$ cat src/rtl/saph_num_unpack_stream.sv
// saph_num_unpack_stream
// Reader side of saph_num_pack. Packed words are appended to a bit buffer, and
// variable-width fields are taken LSB-first from it. A field may straddle a
// word boundary. Each w-bit field is widened to unpack_width bits by repeating
// it MSB-first, so the top bits of the original value come back exactly.
//
// Handshakes use strict valid/ready semantics. A transfer happens on a rising
// edge where valid && ready are both high. A producer must hold its data stable
// while valid is high and ready is low. in_ready never depends on out_ready.
// out_valid and out_data are combinational from registered state and cfg_width.
module saph_num_unpack_stream #(
    parameter int  pack_width   = 8,
    parameter int  unpack_width = 8,
    localparam int unpack_exp   = $clog2(unpack_width + 1),
    localparam int cnt_exp      = $clog2(2 * pack_width + 1)
) (
    input  logic                    clk,
    input  logic                    rst,
    input  logic [unpack_exp-1:0]   cfg_width,
    input  logic                    flush,
    input  logic [pack_width-1:0]   in_data,
    input  logic                    in_valid,
    output logic                    in_ready,
    output logic [unpack_width-1:0] out_data,
    output logic                    out_valid,
    input  logic                    out_ready,
    output logic [cnt_exp-1:0]      bits_avail
);

    localparam int buf_width = 2 * pack_width;
    localparam logic [unpack_exp-1:0] w_max     = unpack_exp'(unpack_width);
    localparam logic [cnt_exp-1:0]    word_bits = cnt_exp'(pack_width);

    // Bit 0 of bit_buf is the oldest unconsumed bit.
    // Bits at positions >= cnt are always zero, so a new word can be ORed in.
    logic [buf_width-1:0]    bit_buf;
    logic [cnt_exp-1:0]      cnt;

    logic [unpack_exp-1:0]   w;
    logic [cnt_exp-1:0]      w_cnt;
    logic                    accept;
    logic                    consume;
    logic [cnt_exp-1:0]      used;
    logic [cnt_exp-1:0]      shift_in;
    logic [buf_width-1:0]    buf_next;
    logic [cnt_exp-1:0]      cnt_next;
    logic [unpack_width-1:0] field_exp;
    logic [unpack_exp-1:0]   rep_idx;

    // A requested width larger than one output number is treated as a full-width field.
    assign w     = (cfg_width > w_max) ? w_max : cfg_width;
    assign w_cnt = cnt_exp'(w);

    // Room for one more word exists while at most one word's worth of bits is buffered.
    assign in_ready   = !rst && !flush && (cnt <= word_bits);
    assign out_valid  = !rst && (cnt >= w_cnt);
    assign out_data   = rst ? '0 : field_exp;
    assign bits_avail = cnt;

    assign accept  = in_valid && in_ready;
    assign consume = out_valid && out_ready;
    assign used    = consume ? w_cnt : '0;

    // A new word lands directly above the bits that survive this cycle's consume.
    assign shift_in = cnt - used;
    assign buf_next = (bit_buf >> used)
                    | (accept ? ({{pack_width{1'b0}}, in_data} << shift_in) : '0);
    assign cnt_next = cnt - used + (accept ? word_bits : '0);

    // Widen the w-bit field by repeating it MSB-first from the output's top bit.
    // The last copy is cut short, and its low bits are dropped.
    always_comb begin
        field_exp = '0;
        rep_idx   = w - 1'b1;
        for (int k = unpack_width - 1; k >= 0; k--) begin
            if (w != '0) begin
                field_exp[k] = bit_buf[rep_idx];
            end
            if (rep_idx == '0) begin
                rep_idx = w - 1'b1;
            end else begin
                rep_idx = rep_idx - 1'b1;
            end
        end
    end

    // Buffer and count update. Reset and flush both drop every buffered bit.
    always_ff @(posedge clk) begin
        if (rst || flush) begin
            bit_buf <= '0;
            cnt     <= '0;
        end else begin
            bit_buf <= buf_next;
            cnt     <= cnt_next;
        end
    end

endmodule
$ cat config.mk
export PLATFORM = ihp-sg13g2
export DESIGN_NAME = saph_num_unpack_stream
export DESIGN_NICKNAME = d
export VERILOG_FILES = /design/src/rtl/saph_num_unpack_stream.sv
export SDC_FILE = /design/constraint.sdc
export NUM_CORES = 1
export LEC_CHECK = 0
export BUFFER_PORTS_ARGS = -buffer_cell sg13g2_buf_4
export CORE_MARGIN = 20
export CORE_UTILIZATION = 40
export CTS_CLUSTER_DIAMETER = 30
export DETAILED_ROUTE_END_ITERATION = 6
export GPL_TIMING_DRIVEN = 0
export PLACE_DENSITY = 0.55
export SLEW_MARGIN = 20
export SYNTH_ARGS = -nofsm -noshare
export SYNTH_HDL_FRONTEND = slang
export SYNTH_SLANG_ARGS = --single-unit
$ cat constraint.sdc
create_clock -name clk -period 1.95 [get_ports clk]
set_input_delay 0.2925 -clock clk [delete_from_list [all_inputs] [get_ports clk]]
set_output_delay 0.2925 -clock clk [all_outputs]
set_load 0.05 [all_outputs]
==> After elaboration in Yosys (flattened, before gate mapping) <==
Index checks and enable logic that the tools add are counted.
Widths: inputs -> output; s select.
{ "totals": {"regBits": 21} }
{ "op_classes": {"shift": 2, "n_addsub": 10, "n_lt_le_gt_ge": 11, "bitwise": 1, "n_reduce_logical": 16, "muxes": 36} }
{ "ops": {"columns": ["op", "count"], "rows": [
  ["$lt 4x5->1 const B", 8],
  ["$mux 4", 10],
  ["$bmux 1 s4", 8],
  ["$sub 4x1->4 const B", 8],
  ["$logic_not 4->1", 7],
  ["$mux 1", 16],
  ["$mux 16", 1],
  ["$or 16x16->16", 1],
  ["$shl 8x5->16", 1],
  ["$shr 16x4->16", 1],
  ["$mux 8", 1],
  ["$add 5x4->5", 1],
  ["$ge 5x4->1", 1],
  ["$le 5x4->1 const B", 1],
  ["$logic_and 1x1->1", 5],
  ["$sub 5x4->5", 1],
  ["$gt 4x4->1 const B", 1],
  ["$reduce_bool 4->1", 1],
  ["$logic_not 1->1", 2],
  ["$logic_or 1x1->1", 1]
]} }

==> Longest topological paths before layout <==
Gate-level depths: netlist of run 1.
{ "logic_depth": {"word_depth": 21, "depth_mapped": 12} }

==> Least setup slack after synthesis of run 1 <==
Ideal clock, no wire load.
{ "synth_path": {"path_type": "in2out", "start": "input port cfg_width[0]", "end": "output port out_data[6]", "slack_ns": 0.043, "cell_stages": 7, "t_arrival_ns": 1.615, "path_cell_list": "buf_8 > buf_1 > buf_1 > a21oi_1 > o21ai_1 > nor2_1 > nor4_1"} }
{ "synth_between": {"elab_chain_cells": 9, "word_cells_on_any_way": 11} }
{ "synth_lines": {"columns": ["item", "line_no", "text"], "rows": [
  ["from (decl)", "19", "input logic [unpack_exp-1:0] cfg_width,"],
  ["$gt 4x4->1", "51", "assign w = (cfg_width > w_max) ? w_max : cfg_width;"],
  ["$mux 4 (*)", "51", null],
  ["$sub 4x1->4", null, null],
  ["$sub 4x1->4 or $logic_not 4->1 (tied branches)", "82, 79", null],
  ["$mux 4", "79", "if (rep_idx == '0) begin"],
  ["$bmux 1 s4", "77", "field_exp[k] = bit_buf[rep_idx];"],
  ["$mux 1 (implied by the code)", "77", null],
  ["$mux 1 (*)", "76", "if (w != '0) begin"],
  ["$mux 8 (*)", "57", "assign out_data = rst ? '0 : field_exp;"],
  ["to (decl)", "24", "output logic [unpack_width-1:0] out_data,"]
]} }
Every way passes the cells marked *; elsewhere a longest branch is shown, timed or not. The select of a mux whose other input is x is not followed.

==> Worst setup path in the final report of run 1 <==
{ "layout_path": {"start": "register cnt[3] (netlist: bits_avail[3])", "end": "register bit_buf[10]"} }
{ "layout_between": {"elab_chain_cells": 8, "word_cells_on_any_way": 12} }
{ "layout_lines": {"columns": ["item", "line_no", "text"], "rows": [
  ["from (decl)", "37", "logic [cnt_exp-1:0] cnt;"],
  ["from (signal assigned)", "94", "cnt <= cnt_next;"],
  ["$ge 5x4->1", "56", "assign out_valid = !rst && (cnt >= w_cnt);"],
  ["$logic_and 1x1->1", "56", null],
  ["$logic_and 1x1->1", "61", "assign consume = out_valid && out_ready;"],
  ["$mux 4", "62", "assign used = consume ? w_cnt : '0;"],
  ["$sub 5x4->5", "65", "assign shift_in = cnt - used;"],
  ["$shl 8x5->16", "67", "| (accept ? ({{pack_width{1'b0}}, in_data} << shift_in) : '0);"],
  ["$mux 16", "67", null],
  ["$or 16x16->16 (*)", "67", null],
  ["to (signal assigned)", "93", "bit_buf <= buf_next;"],
  ["to (decl)", "36", "logic [buf_width-1:0] bit_buf;"]
]} }
Every way passes the cells marked *; elsewhere a longest branch is shown, timed or not.
A chain may end at the register's enable or synchronous reset.

==> results.json, run 1 <==
{
  "finalWirelength_mm": 18.9,
  "vias": 4400,
  "status": "finished clean",
  "initial_core_util_pct": 41.4,
  "worstPathArrival_ns": 2.00,
  "design_area_mm2": 0.00749,
  "worstRegToRegCells": 12,
  "fmax_mhz": 518,
  "clkTransAtPathRegs_ns": 0.05,
  "p_int_mw": 0.856,
  "p_leak_nw": 498,
  "worstHoldPathType": "input port to flip-flop",
  "relSlewSlack_pct": 87.8,
  "crit_fanout": 8,
  "worst_pin_slew_ns": 0.306,
  "synth.distinct_cells": 39,
  "p_sw_share_pct": 28.6,
  "htreeDepth": 2,
  "core_mm2": 0.0150,
  "overflow": 0,
  "cp-startpoint": "bits_avail[3]$_SDFF_PP0_",
  "grt.total_usage_pct": 9.43,
  "clkPwrFrac_pct": 17.0,
  "numCtsBuffers": 5,
  "finalNetCount": 659,
  "vias_per_cell": 6.84,
  "ys_warn_count": 1,
  "pwr-share-comb_pct": 32.7,
  "drtIter0Drc": 466,
  "cts_hold_buf": 0,
  "timing.final.hold_violations": 0,
  "fin_ws_ns": 0.0200,
  "hpwl_mm": 15.3,
  "slew_viol_final": 0,
  "post-route-period-util_pct": 99.0,
  "ys_ff_latch": 21,
  "holdCritStartpoint": "in_valid",
  "final_common_cell": "nor2_1",
  "wl_metal4_mm": 1.32,
  "critPathLaunchType": "flip-flop",
  "drc": 0,
  "cpMostUsedCell": "a221oi_1",
  "row_count": 32,
  "drtPass1Iterations": 4,
  "crit_type": "flip-flop to flip-flop",
  "die_y_um": 165,
  "antennaDiodeCount": 0,
  "yosysSeqAreaShare_pct": 16.5,
  "path_cells": "buf_4, buf_8, nor2_1, buf_2, buf_1, nor4_1, or3_1, a21o_1, a221oi_1, a22oi_1, a221oi_1, a21oi_1",
  "fin_crit_ns": 1.93,
  "seq_power_share_pct": 50.2,
  "fin_skew_ns": 0.00397,
  "grt_pass1_vias": 4301,
  "wl_metal3_mm": 8.91,
  "io_buffers": 28,
  "gp_congestion": 0.476,
  "die_x_um": 165,
  "cap_violations": 0,
  "crit_required_ns": 2.02,
  "die_area_mm2": 0.0272,
  "finalSetupViolCount": 0,
  "crit_path_end_kind": "flip-flop",
  "cts.sinks": 21,
  "io-pin-count": 32,
  "ant_nets": 0,
  "clockBufferDepth": 2,
  "r2r_slack_ns": 0.02,
  "syn_inst": 528,
  "clk_latency_ns": 0.19,
  "dp_slack_ns": -0.409,
  "avgSynthCellArea_um2": 11.8,
  "drv_fanout": 0,
  "rr_startpoint": "bits_avail[3]$_SDFF_PP0_",
  "drive_above_1_share_pct": 17.3,
  "grt_max_degree": 9,
  "antenna_found_initial": 0,
  "grt_first_pass_wirelength_mm": 28.9,
  "critPathCapture": "bit_buf[10]$_SDFF_PP0_",
  "p_switching_mw": 0.343,
  "wl_per_cell_um": 29.4,
  "crit_slowest_cell": "a221oi_1",
  "tap_cells": 0,
  "wl_metal2_mm": 8.66,
  "cts_tree": "built",
  "ir_drop_mv": 3.94,
  "synth_area_mm2": 0.00623,
  "critPathMaxStageDelay_ns": 0.20,
  "powerDensity_mw_per_mm2": 160,
  "clock_tree.root_cell": "buf_4",
  "postPlaceCellArea_mm2": 0.00705,
  "area_delta_synth_final_pct": 20.2,
  "reg2reg_to": "bit_buf[10]$_SDFF_PP0_",
  "final_cell_mix": "66 x nor2_1, 62 x buf_1, 52 x nand2_1"
}
[worst min path at each step]
stage / end / cells past startpoint
floorplan: bit_buf[15]$_SDFF_PP0_ / 4
global placement: bits_avail[4]$_SDFF_PP0_ / 3
detailed placement: bits_avail[4]$_SDFF_PP0_ / 3
CTS: bits_avail[3]$_SDFF_PP0_ / 3
global route: bits_avail[3]$_SDFF_PP0_ / 3
finish: bits_avail[3]$_SDFF_PP0_ / 3
[state kept, by name, indices dropped and copies added (netlist names)]
signal / flops
bit_buf: 16
bits_avail: 5
[power groups by stage]
stage               sequential (mW)  clock (mW)  combinational (mW)
finish                        0.603       0.204               0.393
global route                  0.603       0.226               0.424
CTS                           0.602       0.210               0.376
detailed placement            0.610           0               0.365
global placement              0.610           0               0.350
floorplan                     0.609           0               0.246
[routing by layer]
layer | GRT usage, % | vias to the layer above | share of wire, %
Metal5 | 0 | - | 0.079
Metal3 | 15.5 | 225 | 47
Metal4 | 0.542 | 10 | 7.0
Metal2 | 22.5 | 2046 | 46
Metal1 | - | 2119 | -
[cell families after synthesis]
kind of cell	synth area share, %
AO/OA/AOI/OAI	26.4
flip-flops	16.5
multiplexers	9.26
buffers and inverters	11.5
XOR/XNOR	0.699
other	0.116
AND/OR/NAND/NOR	35.5
[worst max-delay path: cells and delay by family (launching register included)]
family	cells	cell delay, ns
flops	1	0.19
buf+inv	4	0.50
simple gates	3	0.41
compound gates	5	0.72
[Yosys cell counts (all sizes together)]
| library cell | count | area (um^2) |
|---|---|---|
| nor3 | 25 | 249 |
| xnor2 | 1 | 14.5 |
| and3 | 4 | 50.8 |
| mux4 | 8 | 305 |
| a22oi | 31 | 336 |
| tiehi | 1 | 7.26 |
| dfrbpq | 21 | 1030 |
| or3 | 4 | 50.8 |
| nand3 | 18 | 163 |
| a221oi | 22 | 319 |
| nand2 | 56 | 417 |
| nand3b | 1 | 12.7 |
| nor4 | 13 | 163 |
| buf | 48 | 557 |
| o21ai | 49 | 445 |
| and4 | 2 | 29.0 |
| a21o | 16 | 205 |
| a21oi | 36 | 343 |
| and2 | 8 | 72.6 |
| nand4 | 1 | 10.9 |
| nor2 | 74 | 562 |
| or2 | 7 | 63.5 |
| nand2b | 19 | 178 |
| mux2 | 15 | 272 |
| inv | 29 | 158 |
| xor2 | 2 | 29.0 |
| nor2b | 12 | 116 |
| or4 | 5 | 72.6 |
[what timing repair did]
action / CTS / global route
endpoints found under the hold margin: 0 / 0
setup buffers: 10 / 16
pin swaps: 10 / 17
gates resized for setup: 24 / 28
endpoints found under the setup margin: 20 / 20
[per-stage QoR]
stage / std cells / hold slack, ns / util [%] / total power [mW] / TNS, ns
2_1_floorplan: 548 / 0.385 / - / 0.855 / 0
3_5_place_dp: 612 / 0.456 / 46.9 / 0.975 / -5.12
4_1_cts: 630 / 0.336 / 48.5 / 1.19 / 0
5_1_grt: 643 / 0.353 / 49.8 / 1.25 / -0.0832
3_3_place_gp: 576 / 0.430 / 45.1 / 0.959 / -0.145
6_report: 643 / 0.340 / 49.8 / 1.20 / 0
[area by class of cell]
| cell class | count | area [um^2] |
|---|---|---|
| repair buffers | 90 | 1050 |
| inverters | 29 | 160 |
| multi-input cells | 429 | 4510 |
| clock buffers | 5 | 72.6 |
| flip-flops and latches | 21 | 1030 |
| fillers | 979 | 7550 |
| plain buffers | 45 | 497 |
| clock inverters | 3 | 16.3 |
| tie cells | 21 | 152 |
No activity file was read; power rests on OpenSTA's default activity.
==> inputs of run 2 (changes only) <==
--- a/config.mk
+++ b/config.mk
@@ -11,7 +11,7 @@
 export CTS_CLUSTER_DIAMETER = 30
 export DETAILED_ROUTE_END_ITERATION = 6
 export GPL_TIMING_DRIVEN = 0
-export PLACE_DENSITY = 0.55
+export PLACE_DENSITY = 0.62
 export SLEW_MARGIN = 20
 export SYNTH_ARGS = -nofsm -noshare
 export SYNTH_HDL_FRONTEND = slang
==> run 2 against run 1 <==
  * Core utilization is 0.65 points higher
  * Clock skew is 0.0074 ns higher
  * Setup slack better by 0.029 ns
  * Routed wire length is 0.57% higher
  * Register-to-register slack better by 0.03 ns
==> results.json, run 2 (synthesized netlist as in run 1, its figures left out) <==
{
  "crit_slowest_cell": "dfrbpq_2",
  "htreeDepth": 2,
  "antennaDiodeCount": 0,
  "grt_pass1_vias": 4282,
  "finalNetCount": 659,
  "status": "finished clean",
  "clk_latency_ns": 0.20,
  "nFillCells": 948,
  "regMostFlops": "bit_buf",
  "postPlaceCellArea_mm2": 0.00705,
  "critPathLaunchType": "flip-flop",
  "numCtsBuffers": 5,
  "finalSetupViolCount": 0,
  "drv_fanout": 0,
  "ant_nets": 0,
  "p_switching_mw": 0.348,
  "vias": 4643,
  "worst_pin_slew_ns": 0.269,
  "r2r_slack_ns": 0.05,
  "final_cell_mix": "65 x nor2_1, 57 x buf_1, 52 x nand2_1",
  "initial_core_util_pct": 41.4,
  "cts_tree": "built",
  "drive_above_1_share_pct": 18.5,
  "slew_viol_final": 0,
  "fin_crit_ns": 1.90,
  "worstPathArrival_ns": 1.97,
  "overflow": 0,
  "design_area_mm2": 0.00759,
  "fmax_mhz": 526,
  "pwr-share-comb_pct": 33.4,
  "cp-startpoint": "bits_avail[3]$_SDFF_PP0_",
  "hold_depth": 3,
  "wl_per_cell_um": 29.6,
  "clkTransAtPathRegs_ns": 0.05,
  "io_buffers": 28,
  "ir_drop_mv": 3.81,
  "largest_register_ff_count": 16,
  "drtPass1Iterations": 5,
  "worstHoldPathType": "input port to flip-flop",
  "antenna_found_initial": 0,
  "io-pin-count": 32,
  "drc": 0,
  "crit_path_end_kind": "flip-flop",
  "crit_required_ns": 2.02,
  "hpwl_mm": 15.2,
  "relSlewSlack_pct": 89.3,
  "holdCritStartpoint": "in_valid",
  "finalPower_mw": 1.21,
  "path_cells": "buf_4, buf_4, nor2b_2, nor3_1, a221oi_1, buf_4, buf_8, nand2b_1, buf_8, buf_8, a22oi_1, buf_1, a21oi_2, a221oi_1, o21ai_1",
  "area_delta_synth_final_pct": 21.8,
  "clock_tree.root_cell": "buf_4",
  "cp_top_family": "buffers and inverters",
  "crit_type": "flip-flop to flip-flop",
  "critPathMaxStageDelay_ns": 0.20,
  "die_area_mm2": 0.0272,
  "final_common_cell": "nor2_1",
  "die_y_um": 165,
  "grt_max_degree": 9,
  "tap_cells": 0,
  "timing.final.hold_violations": 0,
  "rr_startpoint": "bits_avail[3]$_SDFF_PP0_",
  "post-route-period-util_pct": 97.5,
  "cp.depth": 15,
  "drtIter0Drc": 483,
  "seq_power_share_pct": 49.7,
  "clockBufferDepth": 2,
  "gp_congestion": 0.497,
  "powerDensity_mw_per_mm2": 160,
  "cts_hold_buf": 0,
  "row_count": 32,
  "clkPwrFrac_pct": 16.9,
  "p_sw_share_pct": 28.7,
  "cts.sinks": 21,
  "worstRegToRegCells": 15,
  "vias_per_cell": 7.22,
  "fin_skew_ns": 0.0113,
  "die_x_um": 165,
  "finalWirelength_mm": 19.0,
  "critical_path_buf_inv_count": 7,
  "core_mm2": 0.0150,
  "crit_fanout": 8,
  "grt.total_usage_pct": 9.26,
  "p_leak_nw": 500,
  "grt_first_pass_wirelength_mm": 28.7,
  "p_int_mw": 0.864,
  "cap_violations": 0
}
-- run 2: stage by stage --
stage | std cells | worst slack, ns | TNS, ns | hold slack (ns) | utilization (%)
final | 643 | 0.0492 | 0 | 0.365 | 50.5
after global routing | 643 | -0.0392 | -0.0945 | 0.357 | 50.5
after CTS | 626 | 0.000544 | 0 | 0.346 | 48.3
after detailed placement | 612 | -0.370 | -3.75 | 0.439 | 46.9
after global placement | 576 | -0.0131 | -0.0131 | 0.440 | 45.1
after floorplan | 548 | 0.0429 | 0 | 0.385 | -
-- run 2: layer usage --
layer   GRT usage, %  wire [um]  vias to the layer above
Metal2          23.1       8650                     2131
Metal5             0         85                        -
Metal4         0.965       2130                       17
Metal1             -          -                     2124
Metal3          14.1       8150                      371
-- run 2: cell type report --
cell class                 instances  area (um^2)  area share [%]
multi-input combinational        429         4540            59.8
timing repair buffer              87         1050            13.9
sequential                        21         1040            13.7
buffer                            48          561            7.39
inverter                          29          158            2.08
tie                               21          152            2.01
clock buffer                       5         72.6           0.956
clock inverter                     3         16.3           0.215
-- run 2: power by group through the flow --
stage / Sequential [mW] / Combinational (mW) / Clock (mW)
after floorplan: 0.609 / 0.246 / 0
after global placement: 0.610 / 0.347 / 0
after detailed placement: 0.610 / 0.364 / 0
after CTS: 0.602 / 0.374 / 0.214
after global routing: 0.603 / 0.434 / 0.229
final: 0.603 / 0.404 / 0.205
-- run 2: worst paths after layout --
| kind | endpoint |
|---|---|
| worst max-delay path | bit_buf[6]$_SDFF_PP0_ |
| worst min-delay path | bits_avail[3]$_SDFF_PP0_ |
| worst max register to register | bit_buf[6]$_SDFF_PP0_ |
| worst min register to register | bit_buf[14]$_SDFF_PP0_ |
-- run 2: what timing repair did --
action / CTS / global route
endpoints found under the hold margin: 0 / 0
pin swaps: 9 / 18
gates cloned: 0 / 0
resized for setup: 21 / 38
setup buffers: 6 / 17
setup endpoints to repair: 19 / 22
-- run 2: worst register-to-register path, stage delays in order, from the launching register on --
cell and delay [ns]:
dfrbpq_2 0.20, buf_4 0.09, buf_4 0.12, nor2b_2 0.06
nor3_1 0.13, a221oi_1 0.12, buf_4 0.11, buf_8 0.08
nand2b_1 0.11, buf_8 0.10, buf_8 0.08, a22oi_1 0.12
buf_1 0.11, a21oi_2 0.07, a221oi_1 0.16, o21ai_1 0.11
